==> src/rtl/mac_accum_4b.sv <==
// Pipelined 4x4 unsigned multiply-accumulate over in_last-delimited frames.
// The stages are: operand register, product register, then a saturating accumulator with a RUN/HOLD FSM.

module main (
    input  logic [3:0] x,
    input  logic [3:0] y,
    output logic [7:0] o
);
    assign o = x * y;
endmodule

module mac_accum_4b #(
    parameter int ACC_W = 16,
    parameter int LEN_W = 8
) (
    input  logic             clk,
    input  logic             rst,
    input  logic             in_valid,
    output logic             in_ready,
    input  logic [3:0]       in_a,
    input  logic [3:0]       in_b,
    input  logic             in_last,
    output logic             out_valid,
    input  logic             out_ready,
    output logic [ACC_W-1:0] out_sum,
    output logic [LEN_W-1:0] out_count,
    output logic             out_ovf
);
    typedef enum logic {RUN, HOLD} state_t;

    localparam logic [ACC_W-1:0] ACC_MAX = '1;
    localparam logic [LEN_W-1:0] LEN_MAX = '1;
    localparam logic [LEN_W-1:0] LEN_ONE = 1;

    state_t           state;
    logic             last_in_flight;
    logic             accept;
    logic             s1_valid;
    logic             s1_last;
    logic [3:0]       s1_a;
    logic [3:0]       s1_b;
    logic [7:0]       prod;
    logic             p_valid;
    logic             p_last;
    logic [7:0]       p_prod;
    logic [ACC_W-1:0] acc;
    logic [LEN_W-1:0] count;
    logic             ovf;
    logic [ACC_W:0]   acc_sum;

    // Only one frame may be in flight: the next frame's beats wait until the result is taken.
    assign in_ready = ~last_in_flight & ~rst;
    assign accept   = in_valid & in_ready;
    assign acc_sum  = {1'b0, acc} + {{(ACC_W - 7){1'b0}}, p_prod};

    // NOTE: sequential state uses non-blocking assignments only; reset is synchronous, so it lives inside the clocked branch.
    always_ff @(posedge clk) begin
        if (rst) begin
            s1_valid <= 1'b0;
            p_valid  <= 1'b0;
        end else begin
            s1_valid <= accept;
            p_valid  <= s1_valid;
        end
    end

    // NOTE: pure datapath registers carry no reset; the valid flags qualify them.
    always_ff @(posedge clk) begin
        if (accept) begin
            s1_a    <= in_a;
            s1_b    <= in_b;
            s1_last <= in_last;
        end
        p_prod <= prod;
        p_last <= s1_last;
    end

    main u_mul (
        .x (s1_a),
        .y (s1_b),
        .o (prod)
    );

    always_ff @(posedge clk) begin
        if (rst) begin
            state          <= RUN;
            acc            <= '0;
            count          <= '0;
            ovf            <= 1'b0;
            last_in_flight <= 1'b0;
            out_valid      <= 1'b0;
            out_sum        <= '0;
            out_count      <= '0;
            out_ovf        <= 1'b0;
        end else begin
            if (accept && in_last)
                last_in_flight <= 1'b1;
            case (state)
                RUN: begin
                    if (p_valid) begin
                        if (acc_sum[ACC_W]) begin
                            acc <= ACC_MAX;
                            ovf <= 1'b1;
                        end else begin
                            acc <= acc_sum[ACC_W-1:0];
                        end
                        if (count != LEN_MAX)
                            count <= count + LEN_ONE;
                        if (p_last)
                            state <= HOLD;
                    end
                end
                HOLD: begin
                    // First HOLD cycle snapshots the frame into the output registers.
                    if (!out_valid) begin
                        out_valid <= 1'b1;
                        out_sum   <= acc;
                        out_count <= count;
                        out_ovf   <= ovf;
                    end else if (out_ready) begin
                        out_valid      <= 1'b0;
                        acc            <= '0;
                        count          <= '0;
                        ovf            <= 1'b0;
                        last_in_flight <= 1'b0;
                        state          <= RUN;
                    end
                end
            endcase
        end
    end
endmodule
==> config.mk <==
export PLATFORM = asap7
export DESIGN_NAME = mac_accum_4b
export DESIGN_NICKNAME = d
export VERILOG_FILES = /design/src/rtl/mac_accum_4b.sv
export SDC_FILE = /design/constraint.sdc
export NUM_CORES = 1
export LEC_CHECK = 0
export BUFFER_PORTS_ARGS = -buffer_cell BUFx4_ASAP7_75t_R
export CAP_MARGIN = 20
export CORE_MARGIN = 1.5
export CORE_UTILIZATION = 25
export CORNER = BC
export CTS_BUF_LIST = BUFx4_ASAP7_75t_R BUFx8_ASAP7_75t_R
export CTS_CLUSTER_SIZE = 16
export DETAILED_ROUTE_END_ITERATION = 10
export GPL_TIMING_DRIVEN = 0
export REMOVE_ABC_BUFFERS = 1
export SLEW_MARGIN = 20
export SYNTH_ARGS = -nofsm -noshare
export SYNTH_HDL_FRONTEND = slang
export SYNTH_HIERARCHICAL = 1
export SYNTH_MINIMUM_KEEP_SIZE = 0
export SYNTH_SLANG_ARGS = --single-unit
export TNS_END_PERCENT = 50
==> constraint.sdc <==
# times in ps, capacitances in fF
create_clock -name clk -period 400 [get_ports clk]
set_input_delay 20 -clock clk [delete_from_list [all_inputs] [get_ports clk]]
set_output_delay 20 -clock clk [all_outputs]
set_load 5 [all_outputs]
==> impl_metrics.ini, run 1 <==
[synthesis]
synthSimpleGateAreaFrac_pct = 24.2
synth_cells = 477
syn_area_per_cell_sq_um = 0.127
ys_ff_latch = 73
synthAdderAreaFrac_pct = 2.64
synthXorXnorAreaFrac_pct = 5.96
yosysTopAreaCellShare_pct = 35.1
synth-compound-area-share_pct = 23.4
synth_area_leader_cell = DFFHQNx1
yosys-top-cells-area = DFFHQNx1 (35%), OA211x2 (6.3%), INVx1 (4.5%)
synth_common_cells = DFFHQNx1 (73), INVx1 (63), OA211x2 (33)
ys_seq_area_share_pct = 35.1
syn-cell-area_sq_um = 60.7
synth.distinct_cells = 42
synth_comb_area_leader = simple AND/OR/NAND/NOR gates
synth_most_common_cell = DFFHQNx1
ys_warn_count = 33
synthFlopType = DFFHQNx1
async_flop_share_pct = 0

[cts]
cts_root_buffer = BUFx4
cts_tree = done
max-clock-path-buffers = 2
cts-htree-levels = 3
cts_setup_buffers = 0
clkTransAtPathRegs_ps = 17
cts_buffers = 9
insertion_delay_ps = 48
clkSinkCount = 73

[die]
core_area_sq_um = 239
die_h_um = 18.6
start_util_pct = 25.3
placementRows = 57
fp.dieW_um = 18.6
io_pins = 40
die_area_sq_um = 345

[final_layout]
regArea_sq_um = 21.3
area_growth_pct = 12.8
fillers = 1063
drive_above_1_share_pct = 37.9
multi_input_area_sq_um = 34.1
final_cell_count_no_fill = 637
layout.nets = 535
diodes = 0

[place]
gp_congestion = 0.562
dp_cells = 602
place_hpwl_um = 846
numPortBuffers = 39
post-place-ws_ps = 40.8

[setup_path]
worstPathArrival_ps = 401
cp_cell_sequence = INVx1 -> AND2x2 -> XNOR2x2 -> XNOR2x2 -> FAx1 -> INVx1 -> FAx1 -> OA211x2 -> OA33x2 -> XOR2x1
max_stage_delay_ps = 80
cp_top_family = adder cells
path_max_fanout = 9
regToRegStartpoint = s1_b[2]
end_kind = register
worst_path_max_delay_cell = FAx1
startpoint_type = register
crit_start = s1_b[2]
reg2reg_slack_ps = 45
path_buf_inv = 2
critPathKind = reg -> reg
cp.required_ps = 446

[timing]
setup-violations-final = 0
max_freq_ghz = 2.81
finalWorstSetupSlack_ps = 44.7
clock_skew_ps = 3.20
period_share_pct = 88.8
min_period_ps = 355
fin_tns_setup_ps = 0
rsz0062_at_grt = no
slew_violations = 0
worstMarginPinSlew_ps = 181
hold_viol_final = 0
slew_headroom_pct = 43.3

[pwr]
power_mw = 0.714
vdd_drop_max_mv = 3.10
internal-power_mw = 0.491
p_leak_nw = 45.2
p_comb_share_pct = 26.7
swShare_pct = 31.2
pwr-share-clk_pct = 26.0
netSwitchingPower_mw = 0.223
p_per_area_nw_per_um2 = 10400
p_seq_share_pct = 47.3

[global_route]
grt_pass1_vias = 4066
grt_max_degree = 41
grt-ovfl-total = 0
grt_pass1_wl_um = 1890
grt_usage_pct = 4.15

[detailed_routing]
wl_m3_um = 546
m4_length_um = 60
wl_m2_um = 483
route.detailed.drc = 0
wl_per_cell_um = 1.77
drtIter0Drc = 66
vias = 4134
antenna_left = 0
drt-total-wl_um = 1130
drt_first_pass_iters = 4
avgViaCountPerCell = 6.49

[job]
max_cap_violations = 0

[outcome]
status = finished clean

[min_path]
min_path_type = in -> reg
min_from = in_last
## cells in the final DEF (no fill, tap or decap), types with 2 or more instances in the layout
master	count
OAI21x1	9
NAND2x1	31
OA22x2	3
XNOR2x2	9
AND5x1	2
AO32x1	5
DFFHQNx1	73
XOR2x1	4
BUFx2	19
OR3x1	27
AO22x1	2
OA31x2	4
INVx4	2
OAI22x1	2
MAJx2	6
AND4x1	7
AND2x4	3
FAx1	4
XOR2x2	7
OA21x2	20
AOI21x1	13
AOI211x1	5
OR4x1	5
INVx1	63
OR3x2	2
AND3x1	17
NOR2x1	25
OR5x1	3
AO21x1	23
AND2x2	22
OA211x2	33
XNOR2x1	2
OR2x2	11
BUFx4	50
## cell type report
cell class                 count  share of cell area, %
clock inverter                 4                  0.490
clock buffer                  12                   1.90
tap                          114                   4.86
sequential                    73                   31.1
multi-input combinational    313                   49.8
timing repair buffer          58                   7.84
inverter                      63                   4.03
## path summary, 6_finish.rpt
check	depth (start not counted)	end
setup / recovery	10	p_prod[6]
hold / removal	4	s1_last
setup reg to reg	10	p_prod[6]
hold reg to reg	1	p_valid
## per-stage QoR
step / utilization (%) / area, sq um / hold slack (ps)
global route: 28.6 / 68.4 / 4.16
finish: 28.6 / 68.4 / 6.21
CTS: 28.6 / 68.4 / 3.53
detailed placement: 27.3 / 65.4 / 33.1
global placement: 27.3 / 65.4 / 33.0
floorplan: - / 58.1 / 14.7
## cell families after synthesis
kind of cell               count (synthesis)
adders and majority gates                 10
xor gates and xnor gates                  22
AOI/OAI and AO/OA                        122
DFF                                       73
buffers and inverters                     91
and+or+nand+nor                          159
## routing by layer
| metal | global-route usage [%] | part of all wire [%] |
|---|---|---|
| M7 | 0 | 0 |
| M3 | 8.15 | 48 |
| M5 | 1.79 | 3.4 |
| M6 | 0 | 0 |
| M2 | 8.95 | 43 |
| M4 | 1.37 | 5.3 |
## worst min-delay path: cells and delay by family
kind,cells,cell delay [ps]
AO/OA/AOI/OAI,1,6
buffers and inverters,2,28
AND/OR/NAND/NOR,1,12
## sequential cells by signal (all words and copies together), names as in the netlist
| register | cells |
|---|---|
| out_sum | 16 |
| count | 8 |
| s1_b | 4 |
| last_in_flight | 1 |
| p_prod | 8 |
| s1_valid | 1 |
| acc | 16 |
| ovf | 1 |
| p_valid | 1 |
| s1_a | 4 |
| p_last | 1 |
| s1_last | 1 |
| out_ovf | 1 |
| state | 1 |
| out_count | 8 |
| out_valid | 1 |
## power groups by stage
stage               clock network [mW]  registers (mW)  logic (mW)
global route                     0.199           0.340       0.200
CTS                              0.191           0.338       0.191
detailed placement                   0           0.349       0.187
global placement                     0           0.348       0.184
finish                           0.186           0.338       0.190
floorplan                            0           0.346       0.160
## repair_timing
action / in CTS / in global routing
gates resized for setup: 0 / 0
hold buffers: 19 / 0
endpoints found under the hold margin: 17 / 0
No activity file was read; power rests on OpenSTA's default activity.
==> inputs of run 2 (changes only) <==
Settings changed: SETUP_SLACK_MARGIN from default to 50.0.
==> impl_metrics.ini, run 2 (synthesis gave the netlist of run 1 again) <==
[outcome]
status = finished clean

[global_route]
grt_max_degree = 41
grt-ovfl-total = 0
grt_pass1_wl_um = 1890
grt_pass1_vias = 4067
grt_usage_pct = 4.15

[die]
core_area_sq_um = 239
placementRows = 57
io_pins = 40
die_area_sq_um = 345
die_h_um = 18.6
fp.dieW_um = 18.6
start_util_pct = 25.3

[final_layout]
multi_input_area_sq_um = 34.1
area_growth_pct = 13.1
fin_area_sq_um = 68.6
diodes = 0
final_cell_mix = DFFHQNx1 (73), INVx1 (62), BUFx4 (50)
layout.nets = 537
layout_commonest_cell = DFFHQNx1
largestRegisters = acc: 16 flops, out_sum: 16 flops
drive_above_1_share_pct = 38.3
fillers = 1063
regArea_sq_um = 21.3

[setup_path]
end_kind = register
critPathKind = reg -> reg
worstPathArrival_ps = 379
ff2ff_path_depth = 10
reg2reg_slack_ps = 66
regToRegStartpoint = s1_a[0]
startpoint_type = register
cp.required_ps = 446
r2r_end = p_prod[6]
path_max_fanout = 8

[timing]
fin_tns_setup_ps = 0
slew_violations = 0
whs_ps = 6.23
setup-violations-final = 0
rsz0062_at_grt = no
clock_skew_ps = 3.20
min_period_ps = 334
period_share_pct = 83.4
slew_headroom_pct = 43.0
hold_viol_final = 0
worstMarginPinSlew_ps = 182
max_freq_ghz = 3.00

[detailed_routing]
drt-total-wl_um = 1130
antenna_left = 0
drtIter0Drc = 63
wl_m2_um = 482
topRoutingLayerUsed = M5
route.detailed.drc = 0
m4_length_um = 60
vias = 4183
wl_per_cell_um = 1.77
wl_m3_um = 549
drt_first_pass_iters = 3
avgViaCountPerCell = 6.55

[min_path]
whs_path_depth = 4
whs_endpoint = s1_last
min_path_type = in -> reg
min_from = in_last

[place]
placed_area_sq_um = 65.4
numPortBuffers = 39
gp_congestion = 0.562
place_hpwl_um = 846

[pwr]
p_seq_share_pct = 47.3
vdd_drop_max_mv = 3.09
p_per_area_nw_per_um2 = 10400
internal-power_mw = 0.492
pwr-share-clk_pct = 26.0
p_leak_nw = 45.5
swShare_pct = 31.3
p_comb_share_pct = 26.8
netSwitchingPower_mw = 0.224

[cts]
clkSinkCount = 73
cts-htree-levels = 3
insertion_delay_ps = 48
cts_root_buffer = BUFx4
clkTransAtPathRegs_ps = 17
cts_buffers = 9
cts_tree = done
max-clock-path-buffers = 2

[job]
max_cap_violations = 0
## run 2: stage by stage
stage / setup slack, ps / instances / total power, mW / util [%]
3_3_place_gp: 47.9 / 602 / 0.532 / 27.3
3_5_place_dp: 40.8 / 602 / 0.536 / 27.3
6_report: 66.4 / 639 / 0.716 / 28.7
5_1_grt: 56.2 / 639 / 0.740 / 28.7
2_1_floorplan: 67.6 / 449 / 0.506 / -
4_1_cts: 58.2 / 638 / 0.721 / 28.6
## run 2: power groups by stage
stage	Clock [mW]	Sequential [mW]	Combinational, mW
6_report	0.186	0.338	0.192
5_1_grt	0.199	0.340	0.201
4_1_cts	0.191	0.338	0.192
3_5_place_dp	0	0.349	0.187
3_3_place_gp	0	0.348	0.184
2_1_floorplan	0	0.346	0.160
## run 2: worst max path at each step
stage | start | endpoint | cells past startpoint
3_5_place_dp | s1_b[2] | p_prod[6] | 10
6_report | s1_a[0] | p_prod[6] | 10
2_1_floorplan | s1_b[2] | p_prod[6] | 10
5_1_grt | s1_a[0] | p_prod[6] | 10
4_1_cts | s1_b[2] | p_prod[6] | 10
3_3_place_gp | s1_b[2] | p_prod[6] | 10
## run 2: timing repair
action / 4_1_cts / 5_1_grt
hold buffers: 19 / 0
setup buffers: 1 / 1
pin swaps: 1 / 1
setup endpoints to repair: 1 / 1
resized for setup: 0 / 1
endpoints found under the hold margin: 17 / 0
gates cloned: 0 / 0
## run 2: final cells by class
cell class / count / share of cell area (%)
multi-input combinational: 313 / 49.6
sequential: 73 / 31.0
timing repair buffer: 60 / 8.07
tap: 114 / 4.84
inverter: 63 / 4.04
clock buffer: 12 / 1.89
clock inverter: 4 / 0.489
## run 2: critical path, cell delays in order (launching register included)
cell and delay (ps):
DFFHQNx1 43, INVx1 24, AND2x2 24, XNOR2x2 21, XNOR2x2 27, FAx1 65
INVx1 21, FAx1 25, OA211x2 35, OA33x2 28, XOR2x1 18
## run 2: metal layers
metal  global-route usage [%]  vias to the layer above
M7                          0                        -
M6                          0                        0
M5                       1.79                        0
M4                       1.37                       40
M3                       8.15                      149
M2                       8.94                     2301
M1                          -                     1693
==> inputs of run 3 (changes only) <==
Settings changed: ABC_AREA from default to 1.
Clock period 400 ps to 345 ps, I/O delays scaled along.
==> impl_metrics.ini, run 3 <==
[outcome]
status = finished clean

[final_layout]
final_cell_count_no_fill = 693
layout.nets = 588
multi_input_area_sq_um = 37.7
fillers = 1168
fin_area_sq_um = 73.3
area_growth_pct = 13.0
largestRegisters = acc: 16 flops, out_sum: 16 flops
diodes = 0
drive_above_1_share_pct = 32.0
regArea_sq_um = 21.3
final_cell_mix = INVx1 (73), DFFHQNx1 (73), NAND2x1 (71)
final_util_pct = 28.6

[pwr]
p_seq_share_pct = 45.3
netSwitchingPower_mw = 0.293
p_leak_nw = 48.1
p_comb_share_pct = 31.6
internal-power_mw = 0.567
pwr-share-clk_pct = 23.1
vdd_drop_max_mv = 3.30
swShare_pct = 34.1
p_per_area_nw_per_um2 = 11700

[job]
max_cap_violations = 0

[timing]
slew_violations = 0
hold_viol_final = 0
finalWorstSetupSlack_ps = 68.3
clock_skew_ps = 3.33
worstMarginPinSlew_ps = 169
fin_tns_setup_ps = 0
slew_headroom_pct = 47.2
period_share_pct = 80.2
min_period_ps = 277
setup-violations-final = 0
rsz0062_at_grt = no
max_freq_ghz = 3.61

[detailed_routing]
avgViaCountPerCell = 5.74
drtIter0Drc = 70
wl_m2_um = 454
drt-total-wl_um = 1050
wl_per_cell_um = 1.52
route.detailed.drc = 0
drt_first_pass_iters = 4
antenna_left = 0
wl_m3_um = 519
m4_length_um = 55
vias = 3976

[die]
core_area_sq_um = 256
placementRows = 59
die_h_um = 19.1
start_util_pct = 25.3
die_area_sq_um = 365
io_pins = 40
fp.dieW_um = 19.1

[cts]
max-clock-path-buffers = 2
cts-htree-levels = 3
clkTransAtPathRegs_ps = 19
cts_tree = done
insertion_delay_ps = 48
cts_root_buffer = BUFx4
cts_buffers = 9
clkSinkCount = 73

[synthesis]
synth_cells = 520
ys_ff_latch = 73
synth_area_leader_cell = DFFHQNx1
syn_area_per_cell_sq_um = 0.125
yosys-top-cells-area = DFFHQNx1 (33%), NAND2x1 (9.6%), AOI21x1 (8.3%)
synth_common_cells = INVx1 (77), DFFHQNx1 (73), NAND2x1 (71)
synthFlopType = DFFHQNx1
ys_seq_area_share_pct = 32.8
async_flop_share_pct = 0
yosysTopAreaCellShare_pct = 32.8
syn-cell-area_sq_um = 64.9
synth.distinct_cells = 34
synth_most_common_cell = INVx1
ys_warn_count = 33

[setup_path]
crit_start = s1_a[0]
worstPathArrival_ps = 315
cp.required_ps = 383
startpoint_type = register
end_kind = register
path_max_fanout = 6
regToRegStartpoint = s1_a[0]
critPathKind = reg -> reg

[global_route]
grt_pass1_vias = 3765
grt-ovfl-total = 0
grt_usage_pct = 3.72
grt_max_degree = 51
grt_pass1_wl_um = 1760

[place]
placed_area_sq_um = 70.2
dp_cells = 656
gp_congestion = 0.543
post-place-ws_ps = 27.4
numPortBuffers = 39
place_hpwl_um = 797

[min_path]
min_from = rst
min_path_type = in -> reg
==> run 3: critical path, stage by stage (launching register included) <==
cell and delay, ps:
DFFHQNx1 44, INVx2 17, NAND2x2 15, NOR2x1 13, NOR2x1 10, XOR2x2 22, FAx1 46, INVx1 25
FAx1 20, INVx1 13, OAI21x1 11, AOI21x1 12, XOR2x1 16
==> run 3: final cells by class <==
| type | instances | area share, % |
|---|---|---|
| multi-input combinational | 342 | 51.4 |
| inverter | 84 | 5.29 |
| timing repair buffer | 61 | 7.67 |
| sequential | 73 | 29.0 |
| clock buffer | 10 | 1.39 |
| clock inverter | 5 | 0.537 |
| tap | 118 | 4.69 |
==> run 3: final timing paths <==
path,end,slack (ps),cells past startpoint
setup reg to reg,p_prod[6],68,12
setup / recovery,p_prod[6],68,12
hold / removal,acc[9],5,3
hold reg to reg,p_last,28,1
==> run 3: cells by family (layout without fill, tap and decap cells) <==
group / Yosys count / in the layout / synth area share [%]
adders and majority gates: 5 / 5 / 1.46
buffers and inverters: 105 / 160 / 9.21
and+or+nand+nor: 181 / 181 / 26.6
DFF: 73 / 73 / 32.8
xor gates and xnor gates: 32 / 32 / 8.13
AOI/OAI and AO/OA: 124 / 124 / 21.7
==> run 3: metal layers <==
layer  vias to the layer above  GRT usage (%)  part of all wire [%]
M4                          25           1.69                   5.2
M7                           -              0                     0
M2                        2133           8.11                    43
M5                           0          0.854                   2.0
M6                           0              0                     0
M1                        1716              -                     -
M3                         102           7.46                    49
==> run 3: power by group through the flow <==
stage | registers [mW] | clock network (mW) | logic (mW)
6_report | 0.390 | 0.198 | 0.272
5_1_grt | 0.392 | 0.214 | 0.285
4_1_cts | 0.389 | 0.203 | 0.273
3_5_place_dp | 0.401 | 0 | 0.265
3_3_place_gp | 0.401 | 0 | 0.266
2_1_floorplan | 0.399 | 0 | 0.235
==> run 3: metrics by stage <==
step,hold WS [ps],total power [mW]
5_1_grt,3.70,0.891
3_3_place_gp,30.7,0.667
4_1_cts,5.28,0.866
6_report,5.20,0.860
3_5_place_dp,30.7,0.666
2_1_floorplan,12.0,0.634
==> run 3: repair_timing <==
item | CTS | global route
resized for setup | 1 | 4
hold buffers | 19 | 0
setup buffers | 2 | 1
pin swaps | 1 | 2
endpoints found under the setup margin | 2 | 1
gates cloned | 0 | 0
endpoints found under the hold margin | 27 | 0
